[config.mk]
export PLATFORM = asap7
export DESIGN_NAME = seq_pattern_serial_tx
export DESIGN_NICKNAME = d
export VERILOG_FILES = /design/src/rtl/seq_pattern_serial_tx.sv
export SDC_FILE = /design/constraint.sdc
export NUM_CORES = 1
export LEC_CHECK = 0
export BUFFER_PORTS_ARGS = -buffer_cell BUFx2_ASAP7_75t_R
export CAP_MARGIN = 20
export CORE_UTILIZATION = 30
export CORNER = TC
export CTS_BUF_LIST = BUFx16f_ASAP7_75t_R
export DETAILED_ROUTE_END_ITERATION = 7
export GPL_ROUTABILITY_DRIVEN = 0
export SYNTH_ARGS = -nofsm -noshare
export SYNTH_HDL_FRONTEND = slang
export SYNTH_SLANG_ARGS = --single-unit
[constraint.sdc]
# times in ps, capacitances in fF
create_clock -name clk -period 450 [get_ports clk]
set_clock_uncertainty 15 [all_clocks]
set_input_delay 45 -clock clk [delete_from_list [all_inputs] [get_ports clk]]
set_output_delay 45 -clock clk [all_outputs]
set_load 5 [all_outputs]
[src/rtl/seq_pattern_serial_tx.sv]
// seq_pattern_serial_tx: bit-serial repeating pattern transmitter with idle gaps, valid/ready output and abort
module seq_pattern_serial_tx #(
  parameter int               PAT_W   = 5,
  parameter logic [PAT_W-1:0] PATTERN = 5'b11011,
  parameter int               GAP     = 2
) (
  input  logic       clk,
  input  logic       rst,
  input  logic       start,
  input  logic [7:0] repeat_cnt,
  input  logic       abort,
  input  logic       out_ready,
  output logic       out,
  output logic       out_valid,
  output logic       busy,
  output logic       frame_done,
  output logic       all_done,
  output logic [7:0] frames_sent
);
  localparam int IW = $clog2(PAT_W);
  localparam logic [IW-1:0] TOP = IW'(PAT_W - 1);
  typedef enum logic [1:0] {ST_IDLE, ST_SEND, ST_GAP} state_t;
  state_t state, state_n;
  logic [IW-1:0] idx, idx_n, idx_dec;
  logic [3:0] gcnt, gcnt_n;
  logic [7:0] reps, reps_n, fs_n, fs_inc;
  logic out_n, ov_n, fd_n, ad_n;
  assign idx_dec = idx - IW'(1);
  assign fs_inc = frames_sent + 8'd1;
  // state and all outputs are registered; rst clears everything
  always_ff @(posedge clk) begin
    if (rst) begin
      state       <= ST_IDLE;
      idx         <= '0;
      gcnt        <= '0;
      reps        <= '0;
      frames_sent <= '0;
      out         <= 1'b0;
      out_valid   <= 1'b0;
      busy        <= 1'b0;
      frame_done  <= 1'b0;
      all_done    <= 1'b0;
    end else begin
      state       <= state_n;
      idx         <= idx_n;
      gcnt        <= gcnt_n;
      reps        <= reps_n;
      frames_sent <= fs_n;
      out         <= out_n;
      out_valid   <= ov_n;
      busy        <= state_n != ST_IDLE;
      frame_done  <= fd_n;
      all_done    <= ad_n;
    end
  end
  // next-state and next-output decode; abort takes priority over start and over an LSB transfer
  always_comb begin
    state_n = state;
    idx_n   = idx;
    gcnt_n  = gcnt;
    reps_n  = reps;
    fs_n    = frames_sent;
    out_n   = out;
    ov_n    = out_valid;
    fd_n    = 1'b0;
    ad_n    = 1'b0;
    case (state)
      ST_IDLE: begin
        out_n = 1'b0;
        ov_n  = 1'b0;
        if (start && !abort && repeat_cnt != 8'd0) begin
          state_n = ST_SEND;
          reps_n  = repeat_cnt;
          fs_n    = 8'd0;
          idx_n   = TOP;
          out_n   = PATTERN[PAT_W-1];
          ov_n    = 1'b1;
        end
      end
      ST_SEND: begin
        if (abort) begin
          state_n = ST_IDLE;
          out_n   = 1'b0;
          ov_n    = 1'b0;
        end else if (out_ready) begin
          if (idx != '0) begin
            idx_n = idx_dec;
            out_n = PATTERN[idx_dec];
          end else begin
            fs_n = fs_inc;
            fd_n = 1'b1;
            if (fs_inc == reps) begin
              ad_n    = 1'b1;
              state_n = ST_IDLE;
              out_n   = 1'b0;
              ov_n    = 1'b0;
            end else if (GAP > 0) begin
              state_n = ST_GAP;
              gcnt_n  = 4'(GAP - 1);
              out_n   = 1'b0;
              ov_n    = 1'b0;
            end else begin
              idx_n = TOP;
              out_n = PATTERN[PAT_W-1];
            end
          end
        end
      end
      ST_GAP: begin
        if (abort) begin
          state_n = ST_IDLE;
          out_n   = 1'b0;
          ov_n    = 1'b0;
        end else if (gcnt == 4'd0) begin
          state_n = ST_SEND;
          idx_n   = TOP;
          out_n   = PATTERN[PAT_W-1];
          ov_n    = 1'b1;
        end else begin
          gcnt_n = gcnt - 4'd1;
        end
      end
      default: begin
        state_n = ST_IDLE;
        out_n   = 1'b0;
        ov_n    = 1'b0;
      end
    endcase
  end
endmodule
==> results of run 1 <==
how the worst max path moves through the flow:
stage	to	slack, ps
5_1_grt	gcnt[3]	91
3_3_place_gp	gcnt[3]	104
3_5_place_dp	gcnt[3]	101
4_1_cts	gcnt[3]	101
6_report	gcnt[3]	100
2_1_floorplan	gcnt[3]	125
cell families after synthesis:
logic type,synth area share [%]
simple gates,27.5
compound gates,23.8
buf+inv,7.77
flops,34.0
xor+xnor,6.98
layout make-up:
class / instances / area share, %
timing repair buffer: 25 / 5.98
clock buffer: 5 / 5.26
inverter: 29 / 4.16
multi-input combinational: 144 / 49.1
clock inverter: 3 / 0.526
tap: 66 / 6.31
sequential: 30 / 28.7
synthesized netlist by cell type (6+ instances only):
cell      instances  share of area [%]
AND2x2            9                3.1
AND3x1           10                3.4
AO21x1           11                3.7
AOI21x1           6                2.7
BUFx2             6                1.7
DFFHQNx1         30                 34
INVx1            29                4.9
NAND2x1          18                6.1
NOR2x1           12                4.1
OA211x2          12                5.4
OA21x2           15                6.0
OR3x1            12                4.1
OR4x1            11                4.4
XNOR2x2           6                3.7
registers in the layout (all words and copies together), names as in the netlist:
register / count
frames_sent: 8
state: 2
busy: 1
frame_done: 1
out_valid: 1
idx: 3
gcnt: 4
reps: 8
out: 1
all_done: 1
metrics by stage:
stage	utilization [%]	power (µW)
after floorplan	-	109
after global placement	35.1	114
after detailed placement	35.1	114
after CTS	37.3	228
after global routing	37.3	233
final	37.3	226
power breakdown:
part / leakage (µW) / internal [µW] / switching [µW]
logic: 0.0192 / 13.0 / 13.2
clock network: 0.00269 / 77.9 / 35.6
registers: 0.00664 / 83.8 / 2.81
metal layers:
layer	track usage, %	vias to the layer above	wire (µm)
M1	-	770	-
M2	11.7	1014	212
M3	9.74	74	234
M4	2.16	21	35
M5	2.01	0	20
M6	0	0	0
M7	0	-	0
worst reg2reg max path: cells and delay by family, from the launching register on:
kind	cells	stage delay, ps
AOI/OAI and AO/OA	1	12
xor gates and xnor gates	1	41
DFF	1	74
and+or+nand+nor	4	192
==> impl_metrics.tcl, run 1 <==
set metrics [dict create \
    port_buffers 25 \
    max_freq_mhz 2850 \
    clk_latency_ps 40 \
    cts_max_path_buffers 2 \
    arrival_ps 359 \
    timing.rr.end "gcnt[3]" \
    synth-seq-cells 30 \
    worstMarginPinSlew_ps 134 \
    hp-class "input port to register" \
    routed_wl_um 503 \
    crit_path_start_kind "register" \
    syn_area_um2 25.7 \
    layout_common_cells "INVx1, DFFHQNx1, BUFx2" \
    hold_path_depth 2 \
    register_area_um2 8.75 \
    leakage_uw 0.0286 \
    cpMostUsedCell "OR4x1" \
    die_width_um 11.3 \
    cts.sinks 30 \
    gr-usage-all-layers_pct 5.23 \
    htreeDepth 2 \
    dieArea_um2 127 \
    cts_resized 0 \
    tns_ps 0 \
    peakVddDrop_mv 1.79 \
    relSlewSlack_pct 58.1 \
    via_per_inst 6.22 \
    rrSetupSlack_ps 100 \
    dp_slack_ps 101 \
    slowest_stage "DFFHQNx1" \
    yosysWarningCount 1 \
    netlist_instances 211 \
    diodes 0 \
    max-cap-violations 0 \
    cp.required_ps 458 \
    critical_path_cell_count 6 \
    grt_max_degree 18 \
    wl_per_cell_um 1.67 \
    r2r-start "frames_sent[0]" \
    drive_gt1_share_pct 35.2 \
    path_class "register to register" \
    hold_start "repeat_cnt[1]" \
    synth-main-ff-cell "DFFHQNx1" \
    design.core.area_um2 81.8 \
    ys_seq_area_share_pct 34.0 \
    final_hold_viol_count 0 \
    synth_cell_type_count 27 \
    synth_area_per_cell_um2 0.122 \
    r2r_cells 6 \
    ios 26 \
    areaGrowthSynthToFinish_pct 18.6 \
    start_util_pct 31.4 \
    dp.cells 294 \
    n_fill_cell 405 \
    setup_slack_ps 99.6 \
    postLayoutCellArea_um2 30.5 \
    num_rows 33 \
    clk_pin_slew_ps 9 \
    multiInputGateArea_um2 15.0 \
    outcome "finished, final reports clean" \
    hpwlAfterDp_um 367 \
    num_vias 1879 \
    slew_violations 0 \
    hold_path_end "reps[1]" \
    path_buf_inv 0 \
    synthArstFlopShare_pct 0 \
    critical-path-top-delay-family "simple AND/OR/NAND/NOR gates" \
    setup_violations 0 \
    power_density_mw_per_mm2 7420 \
    final_nets 248 \
    crit_start "frames_sent[0]" \
    cts-root-buf "BUFx16f" \
    worstPathMaxFanout 8 \
    grt_pass1_vias 1803 \
    cts_inserted_buffers 5 \
    cts_hold_buf 0 \
    period_share_pct 77.9 \
    dpl_cell_area_um2 28.7 \
    whs_ps 25.3 \
    gr-total-overflow 0 \
    postRouteAntennaNets 0 \
    fin_crit_ps 350 \
    path_cells "OR4x1 > NOR2x1 > XNOR2x2 > OR4x2 > OR4x1 > AOI21x1" \
    drt_iter0_markers 24 \
    rsz0062_at_grt "false" \
    grt_pass1_wl_um 834 \
    cts_setup_buffers 0 \
    drcViolationCount 0 \
    critPathCaptureType "register" \
    syn-num-nets 224 \
    layout.cells.non_filler 302 \
    drtPass1Iterations 3 \
    cts_tree "done" \
    die_h_um 11.3 \
    critPathMaxStageDelay_ps 74 \
]
(Power assumes the default switching activity.)
==> run 2, diff against run 1 <==
Clock period 450 ps to 310 ps, I/O delays scaled along.
==> run 2 against run 1 <==
Sequential share of layout area fell by 1.6 points; maximum frequency grew 15%; first-iteration DRC count increased by 54%; non-clock buffer count grew 20; final area is 6.0% higher; final cell count up 6.3%; via count increased by 5.2%; utilization grew 2.2 points; register-to-register slack worse by 95 ps; sequential power increased by 44%; largest cell class unchanged; largest power group unchanged.
==> impl_metrics.tcl, run 2 (synthesized netlist as in run 1, its figures left out) <==
set metrics [dict create \
    outcome "finished, final reports clean" \
    num_rows 33 \
    num_vias 1976 \
    r2r-start "frames_sent[3]" \
    grt_pass1_vias 1827 \
    period_share_pct 98.6 \
    slew_violations 0 \
    drt_iter0_markers 37 \
    max_freq_mhz 3270 \
    start_util_pct 31.4 \
    wl_per_cell_um 1.65 \
    gr-total-overflow 0 \
    port_buffers 25 \
    critPathCaptureType "register" \
    slowest_stage "OR4x2" \
    cts-root-buf "BUFx16f" \
    hpwlAfterDp_um 404 \
    via_per_inst 6.16 \
    fin_crit_ps 306 \
    cts.sinks 30 \
    cts_inserted_buffers 5 \
    setup_slack_ps 4.38 \
    die_h_um 11.3 \
    path_buf_inv 1 \
    n_fill_cell 422 \
    final_nets 268 \
    final_common_cell "DFFHQNx1" \
    dp.cells 312 \
    wl_m3_um 229 \
    worstPathMaxFanout 5 \
    hold_start "repeat_cnt[1]" \
    crit_path_start_kind "register" \
    design.core.area_um2 81.8 \
    routed_wl_um 529 \
    crit_start "frames_sent[3]" \
    relSlewSlack_pct 64.2 \
    drt-m2-wl_um 238 \
    drive_gt1_share_pct 41.2 \
    path_class "register to register" \
    max-cap-violations 0 \
    grt_max_degree 18 \
    register_area_um2 8.75 \
    reg.largest.list "frames_sent: 8 flops, reps: 8 flops, gcnt: 4 flops" \
    drtPass1Iterations 4 \
    die_width_um 11.3 \
    leakage_uw 0.0327 \
    total_power_uw 329 \
    path_cells "BUFx3 > XOR2x2 > XNOR2x2 > AO21x1 > OR4x2 > OR4x1 > AOI21x1" \
    cts_hold_buf 0 \
    tns_ps 0 \
    setup_violations 0 \
    rsz0062_at_grt "false" \
    dp_slack_ps 1.47 \
    clk_latency_ps 40 \
    wl_m4_um 42 \
    ios 26 \
    diodes 0 \
    arrival_ps 315 \
    peakVddDrop_mv 4.64 \
    layout_common_cells "DFFHQNx1, INVx1, BUFx2" \
    hp-class "input port to register" \
    gr-usage-all-layers_pct 5.38 \
    critPathMaxStageDelay_ps 52 \
    htreeDepth 2 \
    critical-path-top-delay-family "simple AND/OR/NAND/NOR gates" \
    final_util_pct 39.5 \
    drcViolationCount 0 \
    cp.required_ps 319 \
    routed.top_layer "M5" \
    layout.cells.non_filler 321 \
    multiInputGateArea_um2 15.0 \
    power_density_mw_per_mm2 10200 \
    cts_max_path_buffers 2 \
    cts_tree "done" \
    worstMarginPinSlew_ps 115 \
    postRouteAntennaNets 0 \
    clk_pin_slew_ps 10 \
    dieArea_um2 127 \
    areaGrowthSynthToFinish_pct 25.7 \
    grt_pass1_wl_um 862 \
    final_hold_viol_count 0 \
]
[run 2: cell count changes in the layout (fill, tap and decap cells not counted)]
cell | before | now
BUFx3 | 0 | 19
BUFx6f | 0 | 1
INVx1 | 30 | 29
NOR2x1 | 12 | 11
NOR2x2 | 0 | 1
OR4x1 | 11 | 10
OR4x2 | 1 | 2
[run 2: path summary, 6_finish.rpt]
check	endpoint	slack, ps	depth (start not counted)
max	gcnt[3]	4	7
min	reps[1]	11	2
max reg2reg	gcnt[3]	4	7
min reg2reg	out_valid	54	2
[run 2: worst register-to-register path: cells and delay by family, from the launching register on]
kind | cells | stage delay (ps)
and+or+nand+nor | 2 | 95
xor gates and xnor gates | 2 | 67
AOI/OAI and AO/OA | 2 | 36
buffers and inverters | 1 | 25
DFF | 1 | 52
[run 2: per-layer routing]
metal  track usage, %  vias to the layer above
M1                  -                      810
M2               13.1                     1050
M3               9.47                      100
M4               1.97                       16
M5               1.84                        0
M6                  0                        0
M7                  0                        -
[run 2: power by group]
group / internal, µW / switching, µW
combinational: 20.1 / 20.0
clock: 113 / 51.1
sequential: 122 / 3.72
total: 254 / 74.8
[run 2: layout make-up]
cell class | count | share of cell area, %
multi-input combinational | 144 | 46.5
sequential | 30 | 27.1
timing repair buffer | 45 | 11.2
tap | 66 | 5.95
clock buffer | 5 | 4.96
inverter | 29 | 3.92
clock inverter | 2 | 0.361
[run 2: what timing repair did]
item,4_1_cts,5_1_grt
gates resized for setup,0,1
endpoints found under the setup margin,0,4
setup buffers,0,2
[run 2: through the flow]
step	instance area [µm²]	hold WS, ps
after floorplan	25.8	26.4
after global placement	30.4	53.1
after detailed placement	30.4	53.1
after CTS	32.1	10.1
after global routing	32.3	10.9
final	32.3	10.8
==> run 3, diff against run 2 <==
Settings changed: CORE_UTILIZATION 30 to 52, PLACE_DENSITY set to 0.79.
==> run 3 against run 2 <==
Sequential share of layout area is 0.66 points higher; power barely moved; flip-flop and latch count stayed put; via count up 0.15%; largest power group unchanged.
==> impl_metrics.tcl, run 3 (synthesized netlist as in run 1, its figures left out) <==
set metrics [dict create \
    outcome "finished, final reports clean" \
    worstPathMaxFanout 5 \
    grt_max_degree 18 \
    gr-total-overflow 0 \
    hp-class "input port to register" \
    areaGrowthSynthToFinish_pct 22.7 \
    period_share_pct 97.9 \
    arrival_ps 313 \
    whs_ps 11.1 \
    cts.sinks 30 \
    hold_start "repeat_cnt[3]" \
    final_common_cell "DFFHQNx1" \
    routed_wl_um 494 \
    num_vias 1979 \
    critPathCaptureType "register" \
    peakVddDrop_mv 3.32 \
    rsz0062_at_grt "false" \
    cts_inserted_buffers 5 \
    critPathCapture "gcnt[1]" \
    final_hold_viol_count 0 \
    drt_iter0_markers 26 \
    worstMarginPinSlew_ps 112 \
    cts_tree "done" \
    max_freq_mhz 3290 \
    cts_hold_buf 0 \
    r2r_cells 6 \
    r2r-start "frames_sent[0]" \
    multiInputGateArea_um2 15.0 \
    setup_violations 0 \
    clk_pin_slew_ps 9 \
    reg.largest.list "frames_sent: 8 flops, reps: 8 flops, gcnt: 4 flops" \
    drive_gt1_share_pct 40.5 \
    final_nets 265 \
    gr-usage-all-layers_pct 8.01 \
    clk_latency_ps 39 \
    dieArea_um2 81.5 \
    hpwlAfterDp_um 362 \
    tns_ps 0 \
    start_util_pct 54.7 \
    grt_pass1_wl_um 795 \
    final_util_pct 67.1 \
    cp.required_ps 319 \
    via_per_inst 6.55 \
    postRouteAntennaNets 0 \
    rrSetupSlack_ps 6 \
    crit_start "frames_sent[0]" \
    n_fill_cell 253 \
    total_power_uw 329 \
    cts_max_path_buffers 2 \
    num_rows 25 \
    timing.rr.end "gcnt[1]" \
    leakage_uw 0.0320 \
    relSlewSlack_pct 65.1 \
    wl_per_cell_um 1.64 \
    drtPass1Iterations 3 \
    ios 26 \
    path_class "register to register" \
    register_area_um2 8.75 \
    fin_crit_ps 304 \
    layout_common_cells "DFFHQNx1, INVx1, BUFx2" \
    diodes 0 \
    drcViolationCount 0 \
    power_density_mw_per_mm2 10400 \
    htreeDepth 2 \
    cts-root-buf "BUFx16f" \
    port_buffers 25 \
    slew_violations 0 \
    max-cap-violations 0 \
    design.core.area_um2 47.0 \
    die_h_um 9.03 \
    crit_path_start_kind "register" \
    grt_pass1_vias 1851 \
    die_width_um 9.03 \
]
==> run 3: changes by cell type in the layout (fill, tap and decap cells not counted) <==
cell and delta:
BUFx3 -2, BUFx6f -1, INVx2 -1, INVx3 +1
==> run 3: power breakdown <==
part,internal (µW),switching [µW],total (µW)
Clock,113,51.1,164
Sequential,122,3.79,125
Combinational,19.7,19.8,39.5
==> run 3: metrics by stage <==
step | setup WS [ps] | instances | cell area, µm²
final | 6.40 | 302 | 31.6
after global routing | 0.529 | 302 | 31.6
after CTS | 6.06 | 300 | 31.4
after detailed placement | 3.50 | 293 | 29.6
after global placement | 6.60 | 293 | 29.6
after floorplan | -9.59 | 211 | 25.8
==> run 3: area by class of cell <==
type	instances	area share, %
inverters	29	4.02
flip-flops and latches	30	27.7
repair buffers	42	10.5
multi-input cells	144	47.6
clock buffers	5	5.08
clock inverters	2	0.416
well taps	50	4.62
==> run 3: per-layer routing <==
metal  wire length [µm]  track usage [%]  vias to the layer above
M3                  239             15.6                      110
M6                    0                0                        0
M1                    -                -                      803
M2                  186             17.0                     1043
M7                    0                0                        -
M4                   50             3.85                       23
M5                   17             2.73                        0
==> run 3: timing repair <==
| item | 4_1_cts | 5_1_grt |
|---|---|---|
| resized for setup | 0 | 1 |
| setup endpoints to repair | 0 | 3 |
| setup buffers | 0 | 2 |
==> run 3: worst min path at each step <==
stage | slack [ps] | to | depth (start not counted)
after CTS | 11 | reps[4] | 2
after global placement | 53 | reps[3] | 2
after detailed placement | 53 | reps[4] | 2
final | 11 | reps[3] | 2
after global routing | 10 | reps[4] | 2
after floorplan | 26 | frames_sent[3] | 2
==> run 3: critical path, cell delays in order (launching register included) <==
cell	delay (ps)
DFFHQNx1	52
OR4x2	60
NOR2x2	16
XNOR2x2	36
OR4x2	53
OR4x1	42
AOI21x1	13
